### config.mk
export PLATFORM = ihp-sg13g2
export DESIGN_NAME = uart_tx_serializer_flat
export DESIGN_NICKNAME = d
export VERILOG_FILES = /design/src/rtl/uart_tx_serializer_if.sv /design/src/rtl/uart_tx_serializer.sv /design/src/flat_wrapper.sv
export SDC_FILE = /design/constraint.sdc
export NUM_CORES = 1
export LEC_CHECK = 0
export BUFFER_PORTS_ARGS = -buffer_cell sg13g2_buf_2
export CORE_MARGIN = 35
export CORE_UTILIZATION = 40
export DETAILED_ROUTE_END_ITERATION = 12
export HOLD_SLACK_MARGIN = 0.15
export PLACE_DENSITY = 0.64
export SYNTH_ARGS = -nofsm -noshare
export SYNTH_HDL_FRONTEND = slang
export SYNTH_SLANG_ARGS = --single-unit
### constraint.sdc
create_clock -name clk -period 1.4 [get_ports clk]
set_input_delay 0.21 -clock clk [delete_from_list [all_inputs] [get_ports clk]]
set_output_delay 0.21 -clock clk [all_outputs]
set_load 0.005 [all_outputs]
### src/rtl/uart_tx_serializer_if.sv
// Byte handshake between a UART transmit producer and the serializer.
// The producer drives the data/valid pair; the serializer answers with ready.
interface uart_tx_serializer_if #(
  parameter int DATA_BITS = 8
) ();
  logic [DATA_BITS-1:0] tx_data;
  logic                 tx_valid;
  logic                 tx_ready;

  modport master (output tx_data, output tx_valid, input tx_ready);
  modport slave  (input tx_data, input tx_valid, output tx_ready);
endinterface

### src/rtl/uart_tx_serializer.sv
// UART transmit serializer: one-word holding buffer in front of a start/data/parity/stop
// shifter that advances once per rising edge of the baud generator level.
module uart_tx_serializer #(
  parameter int DATA_BITS = 8,
  parameter int PARITY    = 0,
  parameter int STOP_BITS = 1
) (
  input  logic                clk,
  input  logic                reset_n,
  input  logic                baud_tick,
  uart_tx_serializer_if.slave bus,
  output logic                tx,
  output logic                tx_busy
);

  localparam int CW = (DATA_BITS > 1) ? $clog2(DATA_BITS) : 1;
  localparam logic [CW-1:0] LAST_DATA = CW'(DATA_BITS - 1);

  typedef enum logic [2:0] {
    ST_IDLE,
    ST_START,
    ST_DATA,
    ST_PAR,
    ST_STOP
  } state_t;

  state_t                state_q;
  logic                  tick_q;
  logic                  full_q;
  logic                  stop_q;
  logic [CW-1:0]         cnt_q;
  logic                  tx_q;
  logic                  busy_q;
  logic [DATA_BITS-1:0]  buf_q;
  logic [DATA_BITS-1:0]  shift_q;
  logic                  par_q;

  logic strobe;
  logic accept;
  logic stop_done;
  logic load;
  logic shift_en;

  // baud_tick is a level, so only its rising edge advances the line
  assign strobe    = baud_tick & ~tick_q;
  assign accept    = bus.tx_valid & ~full_q;
  assign stop_done = (STOP_BITS == 1) || stop_q;
  assign load      = strobe & full_q &
                     ((state_q == ST_IDLE) || ((state_q == ST_STOP) && stop_done));
  assign shift_en  = strobe & (state_q == ST_DATA) & (cnt_q != LAST_DATA);

  assign bus.tx_ready = ~full_q;
  assign tx           = tx_q;
  assign tx_busy      = busy_q;

  always_ff @(posedge clk or negedge reset_n) begin
    if (!reset_n) begin
      state_q <= ST_IDLE;
      tick_q  <= 1'b0;
      full_q  <= 1'b0;
      stop_q  <= 1'b0;
      cnt_q   <= '0;
      tx_q    <= 1'b1;
      busy_q  <= 1'b0;
    end else begin
      tick_q <= baud_tick;
      // accept and load are mutually exclusive: accept needs full_q low, load needs it high
      if (accept) begin
        full_q <= 1'b1;
      end
      if (load) begin
        full_q  <= 1'b0;
        tx_q    <= 1'b0;
        busy_q  <= 1'b1;
        state_q <= ST_START;
      end else if (strobe) begin
        case (state_q)
          ST_START: begin
            tx_q    <= shift_q[0];
            cnt_q   <= '0;
            state_q <= ST_DATA;
          end
          ST_DATA: begin
            if (cnt_q != LAST_DATA) begin
              cnt_q <= cnt_q + 1'b1;
              tx_q  <= shift_q[1];
            end else if (PARITY != 0) begin
              tx_q    <= par_q;
              state_q <= ST_PAR;
            end else begin
              tx_q    <= 1'b1;
              stop_q  <= 1'b0;
              state_q <= ST_STOP;
            end
          end
          ST_PAR: begin
            tx_q    <= 1'b1;
            stop_q  <= 1'b0;
            state_q <= ST_STOP;
          end
          ST_STOP: begin
            if (!stop_done) begin
              stop_q <= 1'b1;
            end else begin
              tx_q    <= 1'b1;
              busy_q  <= 1'b0;
              state_q <= ST_IDLE;
            end
          end
          default: state_q <= ST_IDLE;
        endcase
      end
    end
  end

  // Data registers carry no reset; full_q and the FSM decide whether they are meaningful
  always_ff @(posedge clk) begin
    if (accept) begin
      buf_q <= bus.tx_data;
    end
    if (load) begin
      shift_q <= buf_q;
      par_q   <= (^buf_q) ^ (PARITY == 1);
    end else if (shift_en) begin
      shift_q <= shift_q >> 1;
    end
  end

endmodule

### src/flat_wrapper.sv
// flat-port wrapper written by rule: the top's interface ports become plain ports
module uart_tx_serializer_flat 
#(
  parameter int DATA_BITS = 8,
  parameter int PARITY    = 0,
  parameter int STOP_BITS = 1
)
  (clk, reset_n, baud_tick, tx, tx_busy, bus_tx_data, bus_tx_valid, bus_tx_ready);
  uart_tx_serializer_if #(.DATA_BITS(DATA_BITS)) bus_i ();
  input  logic clk;
  input  logic reset_n;
  input  logic baud_tick;
  output logic tx;
  output logic tx_busy;
  input wire logic [$bits(bus_i.tx_data)-1:0] bus_tx_data;
  input wire logic [$bits(bus_i.tx_valid)-1:0] bus_tx_valid;
  output wire logic [$bits(bus_i.tx_ready)-1:0] bus_tx_ready;
  assign bus_i.tx_data = bus_tx_data;
  assign bus_i.tx_valid = bus_tx_valid;
  assign bus_tx_ready = bus_i.tx_ready;
  uart_tx_serializer #(.DATA_BITS(DATA_BITS), .PARITY(PARITY), .STOP_BITS(STOP_BITS)) u_core (.clk(clk), .reset_n(reset_n), .baud_tick(baud_tick), .bus(bus_i), .tx(tx), .tx_busy(tx_busy));
endmodule
* After elaboration in Yosys (flattened, before gate mapping)
Cells that the tools add are included.
Cells by class: bitwise operators 9, add/sub/neg operators 1, mux-type cells 17, reductions and logical operators 13, equality and inequality tests 7
Operators with widths (count):
- $mux W8 | 2
- $mux W3 | 4
- $reduce_bool A2 Y1 | 5
- $pmux W3 S3 | 1
- $mux W1 | 8
- $and A1 B1 Y1 | 6
- $eq A3 B2 Y1 const B | 2
- $pmux W3 S2 | 1
- $reduce_and A2 Y1 | 3
- $reduce_and A4 Y1 | 1
- $reduce_bool A4 Y1 | 1
- $add A3 B1 Y3 const B | 1
- $eq A3 B1 Y1 const B | 1
- $eq A3 B3 Y1 const B | 1
- $logic_not A3 Y1 | 1
- $ne A3 B2 Y1 const B | 1
- $ne A3 B3 Y1 const B | 1
- $not A1 Y1 | 3
- $pmux W1 S3 | 1
- $ne A2 B2 Y1 const B | 1
- $reduce_or A2 Y1 | 1
- $logic_or A1 B1 Y1 | 1
Word-level totals: logic and storage cells 55, input bits 12, output and inout port bits 3, register bits after elaboration 26

* Depth between registers and ports, before layout
Gate-level depths: netlist of run 1.
depth in word-level cells 6, gate-level depth with buffers 6, mapped depth without buffers 4

* Least setup slack after synthesis of run 1
OpenSTA, ideal clock, no wires.
path kind flip-flop to flip-flop, start register u_core.state_q[2], end register u_core.shift_q[0], arrival 1.042 ns, library setup time 0.122 ns, period minus slack after synthesis 1.163 ns, cell stages (with the launch flop) 5, path slack 0.237 ns, required time 1.278 ns, path buffers 0, cells stage by stage dfrbpq_1 -> nand2b_2 -> nor4_2 -> mux2_1 -> mux2_1
On the way: word-level cells in the longest chain between the ends 4, elaborated cells between the ends (all ways) 9, classes of those cells 2 x eq/ne; 1 x mux; 3 x bitwise; 3 x reduce/logical
RTL lines:
- start: declaration | RTL line uart_tx_serializer.sv:27 | state_t state_q;
- start signal: assignment | RTL line uart_tx_serializer.sv:58 | state_q <= ST_IDLE;
- start signal: assignment | RTL line uart_tx_serializer.sv:75 | state_q <= ST_START;
- start signal: assignment | RTL line uart_tx_serializer.sv:81 | state_q <= ST_DATA;
- $eq A3 B2 Y1, or another cell as far along | RTL line uart_tx_serializer.sv:50 | assign shift_en = strobe & (state_q == ST_DATA) & (cnt_q != LAST_DATA);
- $and A1 B1 Y1 / $logic_or A1 B1 Y1 (equally long branches) | RTL line uart_tx_serializer.sv:50, uart_tx_serializer.sv:49
- $and A1 B1 Y1 (on tied branches) | RTL line uart_tx_serializer.sv:50, uart_tx_serializer.sv:48
- $reduce_bool A2 Y1 (no line) / $mux W8 (equally long branches)
- end signal: assignment | RTL line uart_tx_serializer.sv:122 | shift_q <= buf_q;
- end signal: assignment | RTL line uart_tx_serializer.sv:125 | shift_q <= shift_q >> 1;
- end: declaration | RTL line uart_tx_serializer.sv:35 | logic [DATA_BITS-1:0] shift_q;
Several ways; a longest one is shown, not always the timed one. A chain may end at the register's enable or synchronous reset.

* Worst setup path in the final report of run 1
start input port baud_tick, end register u_core.shift_q[3]
On the way: word-level cells in the longest chain between the ends 4, elaborated cells between the ends (all ways) 7, classes of those cells 1 x mux; 5 x bitwise; 1 x reduce/logical
RTL lines:
- start: declaration | RTL line flat_wrapper.sv:12 | input logic baud_tick;
- $and A1 B1 Y1 * | RTL line uart_tx_serializer.sv:45 | assign strobe = baud_tick & ~tick_q;
- $and A1 B1 Y1 (on tied branches) (2 in series) | RTL line uart_tx_serializer.sv:48, uart_tx_serializer.sv:50
- $mux W8 / $reduce_bool A2 Y1 (equally long branches)
Mark *: on every way between the ends. The rest lies on a longest branch, timed or not.

==> flow_summary_export.csv, run 1 <==
group,metric,value,unit
route,drt-initial-drc-count,19,
logic_synthesis,synth-seq-cells,26,
logic_synthesis,synthTopCellsByArea,"dfrbpq_1, mux2_1, nor3_1",
job,max_cap_violations,0,
logic_synthesis,ys_seq_area_frac,0.580,
floorplan,tapCellCount,0,
power_and_ir_drop,p_per_area,965,nW/um2
setup_path,cp_cell_sequence,"dlygate4sd3_1 > buf_2 > nand2b_2 > nor4_2 > buf_2 > mux2_1 > mux2_1",
timing,drv_fanout,0,
layout,area_growth,16.8,%
power_and_ir_drop,p_leak,169,nW
hold_path,holdCritStartpoint,"bus_tx_data[2]",
route,vias_per_cell,5.46,
timing,tns,0,ns
logic_synthesis,synth_top_area_cell,"dfrbpq_1",
placement,detailedPlace.worstSlack,0.203,ns
route,drc,0,
floorplan,dieHeight,144,um
timing,drv_slew,0,
timing,worstMarginPinSlew,0.261,ns
hold_path,hold_end,"u_core.buf_q[2]$_DFFE_PP_",
global_routing,grt-ovfl-total,0,
timing,relSlewSlack,0.896,
clocking,clock-sinks,26,
global_routing,antenna_found_initial,0,
route,drt_first_pass_iters,4,
timing,setup_viol_count_final,0,
logic_synthesis,synth_cell_types,22,
floorplan,core,5030,um2
global_routing,grt_pass1_vias,878,
setup_path,timing.rr.end,"u_core.shift_q[3]$_DFFE_PP_",
route,wl_per_cell,22.8,um
setup_path,path_max_fanout,8,
setup_path,slowest_stage,"dlygate4sd3_1",
setup_path,critPathMaxStageDelay,0.34,ns
logic_synthesis,netlist_top_cells_count,"dfrbpq_1, mux2_1, inv_1, nor3_1",
clocking,cts_made_buffers,5,
logic_synthesis,synth_most_common_cell,"dfrbpq_1",
setup_path,r2r_slack,0.32,ns
layout,antenna_cells,0,
power_and_ir_drop,ir_worst_vdd,5980,uV
setup_path,setup.worst_path.start_class,"primary input",
global_routing,grt_usage,0.0228,
route,vias,786,
logic_synthesis,avgSynthCellArea,21.5,um2
setup_path,critical_path_arrival,1.36,ns
setup_path,ff2ff_path_depth,5,
placement,dpl_cell_area,2460,um2
setup_path,r2r-start,"u_core.state_q[1]$_DFFE_PN0P_",
timing,finalHoldViolCount,0,
route,finalWirelength,3.29,mm
run_status,status,"completed",
timing,fin_crit_sh,0.914,
logic_synthesis,synth_top_area_share,0.580,
setup_path,crit_path_end_kind,"flop",
floorplan,die-width,144,um
clocking,clk_latency,0.19,ns
clocking,cts_setup_buffers,0,
clocking,path_clk_slew,0.05,ns
global_routing,grt_max_degree,9,
timing,fin_crit,1.28,ns
placement,place_hpwl,2.60,mm
timing,setup_slack,0.121,ns
power_and_ir_drop,power,2.48,mW
layout,design_area,2560,um2
timing,rsz0062_at_grt,"false",
logic_synthesis,netlist_area,2200,um2
placement,gp_congestion,0.505,
clocking,clockBufferDepth,2,
timing,max_freq,782,MHz
clocking,h-tree-depth,2,
floorplan,die_area,20800,um2
global_routing,grt_pass1_wl,5.33,mm
floorplan,rows,18,
layout,final_nets,156,
logic_synthesis,synth_cells,102,
layout,drive_gt1_frac,0.181,
logic_synthesis,ys_warn_count,1,
logic_synthesis,synthFlopType,"dfrbpq_1",
floorplan,io_pins,15,
layout,fill_cells,278,
hold_path,whs_path_depth,2,
placement,port_buffers,14,
clocking,cts_tree,"done",
clocking,root_buffer,"buf_4",
hold_path,hold_class,"in2reg",
timing,holdWs,0.203,ns
setup_path,crit_type,"in2reg",
setup_path,cp.required,1.48,ns
route,antenna_left,0,
timing,fin_skew,0.00501,ns
floorplan,initial_core_util,0.437,
[per-stage QoR]
stage | instances | util
floorplan | 117 | -
global placement | 136 | 0.490
detailed placement | 136 | 0.490
CTS | 144 | 0.509
global route | 144 | 0.510
finish | 144 | 0.510
[cell usage in the layout (no fill, tap or decap)]
master,Yosys,layout
inv_1,7,9
nand3_1,3,3
buf_2,0,16
or2_1,1,1
nand2b_2,2,2
dfrbpq_1,26,26
a21oi_1,6,6
a21o_1,2,2
nor4_1,2,2
nor2_1,1,1
or2_2,1,1
and3_1,1,1
a22oi_1,1,1
nor2b_1,4,4
dlygate4sd3_1,0,1
buf_4,1,5
nand2_1,2,2
nor4_2,1,1
o21ai_1,6,6
mux2_1,24,24
tiehi,1,16
nor3_1,7,7
nor2b_2,1,1
buf_1,2,6
[worst max-delay path, delay by kind of cell]
family                 cells  cell delay (ns)
buffers and inverters      3             0.59
multiplexers               2             0.31
AND/OR/NAND/NOR            2             0.25
[repair_timing]
item	in CTS	in global routing
hold buffers	1	0
endpoints found under the hold margin	1	0
resized for setup	0	1
setup endpoints to repair	0	1
[sequential cells by signal (all words and copies together) (netlist names)]
signal	cells
u_core.tx	1
u_core.full_q	1
u_core.buf_q	8
u_core.shift_q	8
u_core.cnt_q	3
u_core.tx_busy	1
u_core.tick_q	1
u_core.state_q	3
[worst max path at each step]
stage	start	endpoint	slack, ns	cells after the start
global placement	baud_tick	u_core.shift_q[5]$_DFFE_PP_	0.22	6
detailed placement	baud_tick	u_core.shift_q[3]$_DFFE_PP_	0.20	6
finish	baud_tick	u_core.shift_q[3]$_DFFE_PP_	0.12	7
floorplan	u_core.state_q[2]$_DFFE_PN0P_	u_core.shift_q[0]$_DFFE_PP_	0.24	4
global route	baud_tick	u_core.shift_q[3]$_DFFE_PP_	0.08	7
CTS	baud_tick	u_core.shift_q[3]$_DFFE_PP_	0.03	7
[kinds of logic (layout without fill, tap and decap cells)]
kind of cell | Yosys count | count (layout) | synth area share
simple gates | 26 | 26 | 0.121
other cells | 1 | 16 | 0.00331
mux | 24 | 24 | 0.198
compound gates | 15 | 15 | 0.0661
buf+inv | 10 | 37 | 0.0306
flops | 26 | 26 | 0.580
[power breakdown]
group	total, mW	internal [mW]	switching (mW)
logic	0.588	0.351	0.236
clock network	0.291	0.136	0.155
registers	1.60	1.47	0.130
[layer usage]
metal | vias to the layer above | GRT usage | wire, um
Metal1 | 444 | - | -
Metal2 | 328 | 0.0510 | 1700
Metal3 | 14 | 0.0412 | 1550
Metal4 | 0 | 0 | 36
Metal5 | - | 0 | 0
[cell type report]
type                            instances  area (um2)  share of cell area
Clock buffer                            5        72.6              0.0283
Clock inverter                          2        10.9             0.00425
Inverter                                7        38.1              0.0149
Multi-Input combinational cell         65         847               0.331
Sequential cell                        26        1270               0.497
Tie cell                               16         116              0.0453
Timing Repair Buffer                   23         205              0.0800
Power figures use the tool's default switching activity.
==> inputs of run 2 (changes only) <==
- ABC_AREA: default -> 1
- PLACE_DENSITY: 0.64 -> 0.63
==> flow_summary_export.csv, run 2 <==
group,metric,value,unit
power_and_ir_drop,ir_worst_vdd,9920,uV
route,drt_first_pass_iters,4,
global_routing,antenna_found_initial,0,
power_and_ir_drop,power,2.37,mW
logic_synthesis,ys_warn_count,1,
power_and_ir_drop,p_leak,183,nW
floorplan,die_area,21400,um2
layout,final_common_cell,"nand2_1",
layout,area_growth,14.1,%
timing,setup_viol_count_final,0,
floorplan,dieHeight,146,um
layout,antenna_cells,0,
clocking,cts_tree,"done",
clocking,clk_latency,0.19,ns
placement,place_hpwl,2.89,mm
floorplan,core,5480,um2
clocking,root_buffer,"buf_4",
route,vias_per_cell,5.21,
global_routing,grt_usage,0.0243,
global_routing,grt_max_degree,9,
timing,fin_skew,0.00198,ns
route,wl_per_cell,19.7,um
setup_path,critical_path_arrival,1.38,ns
setup_path,crit_path_end_kind,"flop",
floorplan,io_pins,15,
layout,reg_top3,"u_core.buf_q x8, u_core.shift_q x8",
setup_path,setup.worst_path.start_class,"primary input",
route,drc,0,
setup_path,path_max_fanout,8,
logic_synthesis,synth-seq-cells,26,
timing,worstMarginPinSlew,0.303,ns
logic_synthesis,synthTopCellsByArea,"dfrbpq_1, nand2_1, mux2_1",
run_status,status,"completed",
logic_synthesis,avgSynthCellArea,16.5,um2
clocking,cts_made_buffers,5,
placement,port_buffers,14,
clocking,h-tree-depth,2,
logic_synthesis,synth_top_area_cell,"dfrbpq_1",
timing,setup_slack,0.101,ns
logic_synthesis,synth_cells,142,
clocking,clock-sinks,26,
clocking,clockBufferDepth,2,
layout,final_nets,197,
global_routing,grt_pass1_vias,1025,
layout,final_cell_mix,"nand2_1, dfrbpq_1, tiehi, nand3_1, buf_2",
floorplan,die-width,146,um
route,vias,964,
floorplan,tapCellCount,0,
logic_synthesis,netlist_top_cells_count,"nand2_1, dfrbpq_1, nand3_1",
hold_path,hold_class,"in2async",
route,drt-initial-drc-count,51,
timing,max_freq,770,MHz
placement,gp_congestion,0.496,
clocking,post_cts_resized,0,
setup_path,ff2ff_path_depth,6,
clocking,path_clk_slew,0.05,ns
logic_synthesis,ys_seq_area_frac,0.545,
logic_synthesis,synth_most_common_cell,"nand2_1",
logic_synthesis,synth_top_area_share,0.545,
floorplan,initial_core_util,0.426,
global_routing,grt-ovfl-total,0,
timing,relSlewSlack,0.879,
setup_path,cp.required,1.48,ns
placement,detailedPlace.worstSlack,0.235,ns
timing,drv_slew,0,
global_routing,grt_pass1_wl,5.93,mm
logic_synthesis,synthFlopType,"dfrbpq_1",
logic_synthesis,synth_cell_types,22,
layout,drive_gt1_frac,0.130,
timing,finalHoldViolCount,0,
timing,drv_fanout,0,
power_and_ir_drop,p_per_area,889,nW/um2
timing,fin_crit,1.30,ns
logic_synthesis,netlist_area,2340,um2
timing,fin_crit_sh,0.928,
job,max_cap_violations,0,
floorplan,rows,19,
route,finalWirelength,3.64,mm
route,antenna_left,0,
setup_path,crit_type,"in2reg",
-- run 2: cell types whose count changed after synthesis, sizes merged, moves of 4 or more --
cell,before,now
nor3,7,2
nand4,0,7
nor2b,5,1
nand2,2,48
nor2,1,9
nand3,3,15
inv,7,11
mux2,24,8
a21oi,6,2
-- run 2: what timing repair did --
action	CTS	global route
endpoints found under the hold margin	1	0
endpoints found under the setup margin	0	2
hold buffers	1	0
setup buffers	0	4
-- run 2: report_power, final --
part / switching, mW / internal, mW
Clock: 0.153 / 0.136
Sequential: 0.122 / 1.41
Combinational: 0.284 / 0.263
-- run 2: path summary, 6_finish.rpt --
kind,slack [ns],to,start
worst max-delay path,0.10,u_core.shift_q[5]$_DFFE_PP_,baud_tick
worst min-delay path,0.19,u_core.tx$_DFFE_PN1P_,reset_n
worst max register to register,0.31,u_core.shift_q[5]$_DFFE_PP_,u_core.state_q[1]$_DFFE_PN0P_
worst min register to register,0.29,u_core.cnt_q[2]$_DFFE_PN0P_,u_core.cnt_q[2]$_DFFE_PN0P_
max in group asynchronous,0.92,u_core.full_q$_DFFE_PN0P_,reset_n
min in group clk,0.19,u_core.full_q$_DFFE_PN0P_,bus_tx_valid
-- run 2: cells by family after synthesis --
kind of cell / synth area share
AND/OR/NAND/NOR: 0.293
AO/OA/AOI/OAI: 0.0303
other: 0.00311
flip-flops: 0.545
buffers and inverters: 0.0668
multiplexers: 0.0621
-- run 2: metal layers --
metal,vias up,routed length (um),track usage
Metal2,407,2040,0.0578
Metal4,0,23,0
Metal5,-,0,0
Metal3,8,1580,0.0410
Metal1,549,-,-
-- run 2: critical path: stages --
cell and delay, ns:
dlygate4sd3_1 0.35, buf_2 0.07, inv_1 0.03, nor2_2 0.12, nand3_1 0.30, nand2_2 0.16
nand2_1 0.09, nand2_1 0.04
-- run 2: cell type report --
type / count / area, um2
fillers: 338 / 2820
flip-flops and latches: 26 / 1270
multi-input cells: 98 / 900
repair buffers: 27 / 230
tie cells: 16 / 116
clock buffers: 5 / 72.6
inverters: 11 / 61.7
clock inverters: 2 / 10.9
-- run 2: stage by stage --
| step | util | cell area [um2] | hold slack (ns) | std cells | TNS (ns) |
|---|---|---|---|---|---|
| 2_1_floorplan | - | 2450 | 0.242 | 157 | 0 |
| 3_3_place_gp | 0.463 | 2540 | 0.276 | 173 | 0 |
| 3_5_place_dp | 0.463 | 2540 | 0.281 | 173 | 0 |
| 4_1_cts | 0.481 | 2640 | 0.181 | 181 | 0 |
| 5_1_grt | 0.486 | 2670 | 0.181 | 185 | -0.0269 |
| 6_report | 0.486 | 2670 | 0.189 | 185 | 0 |
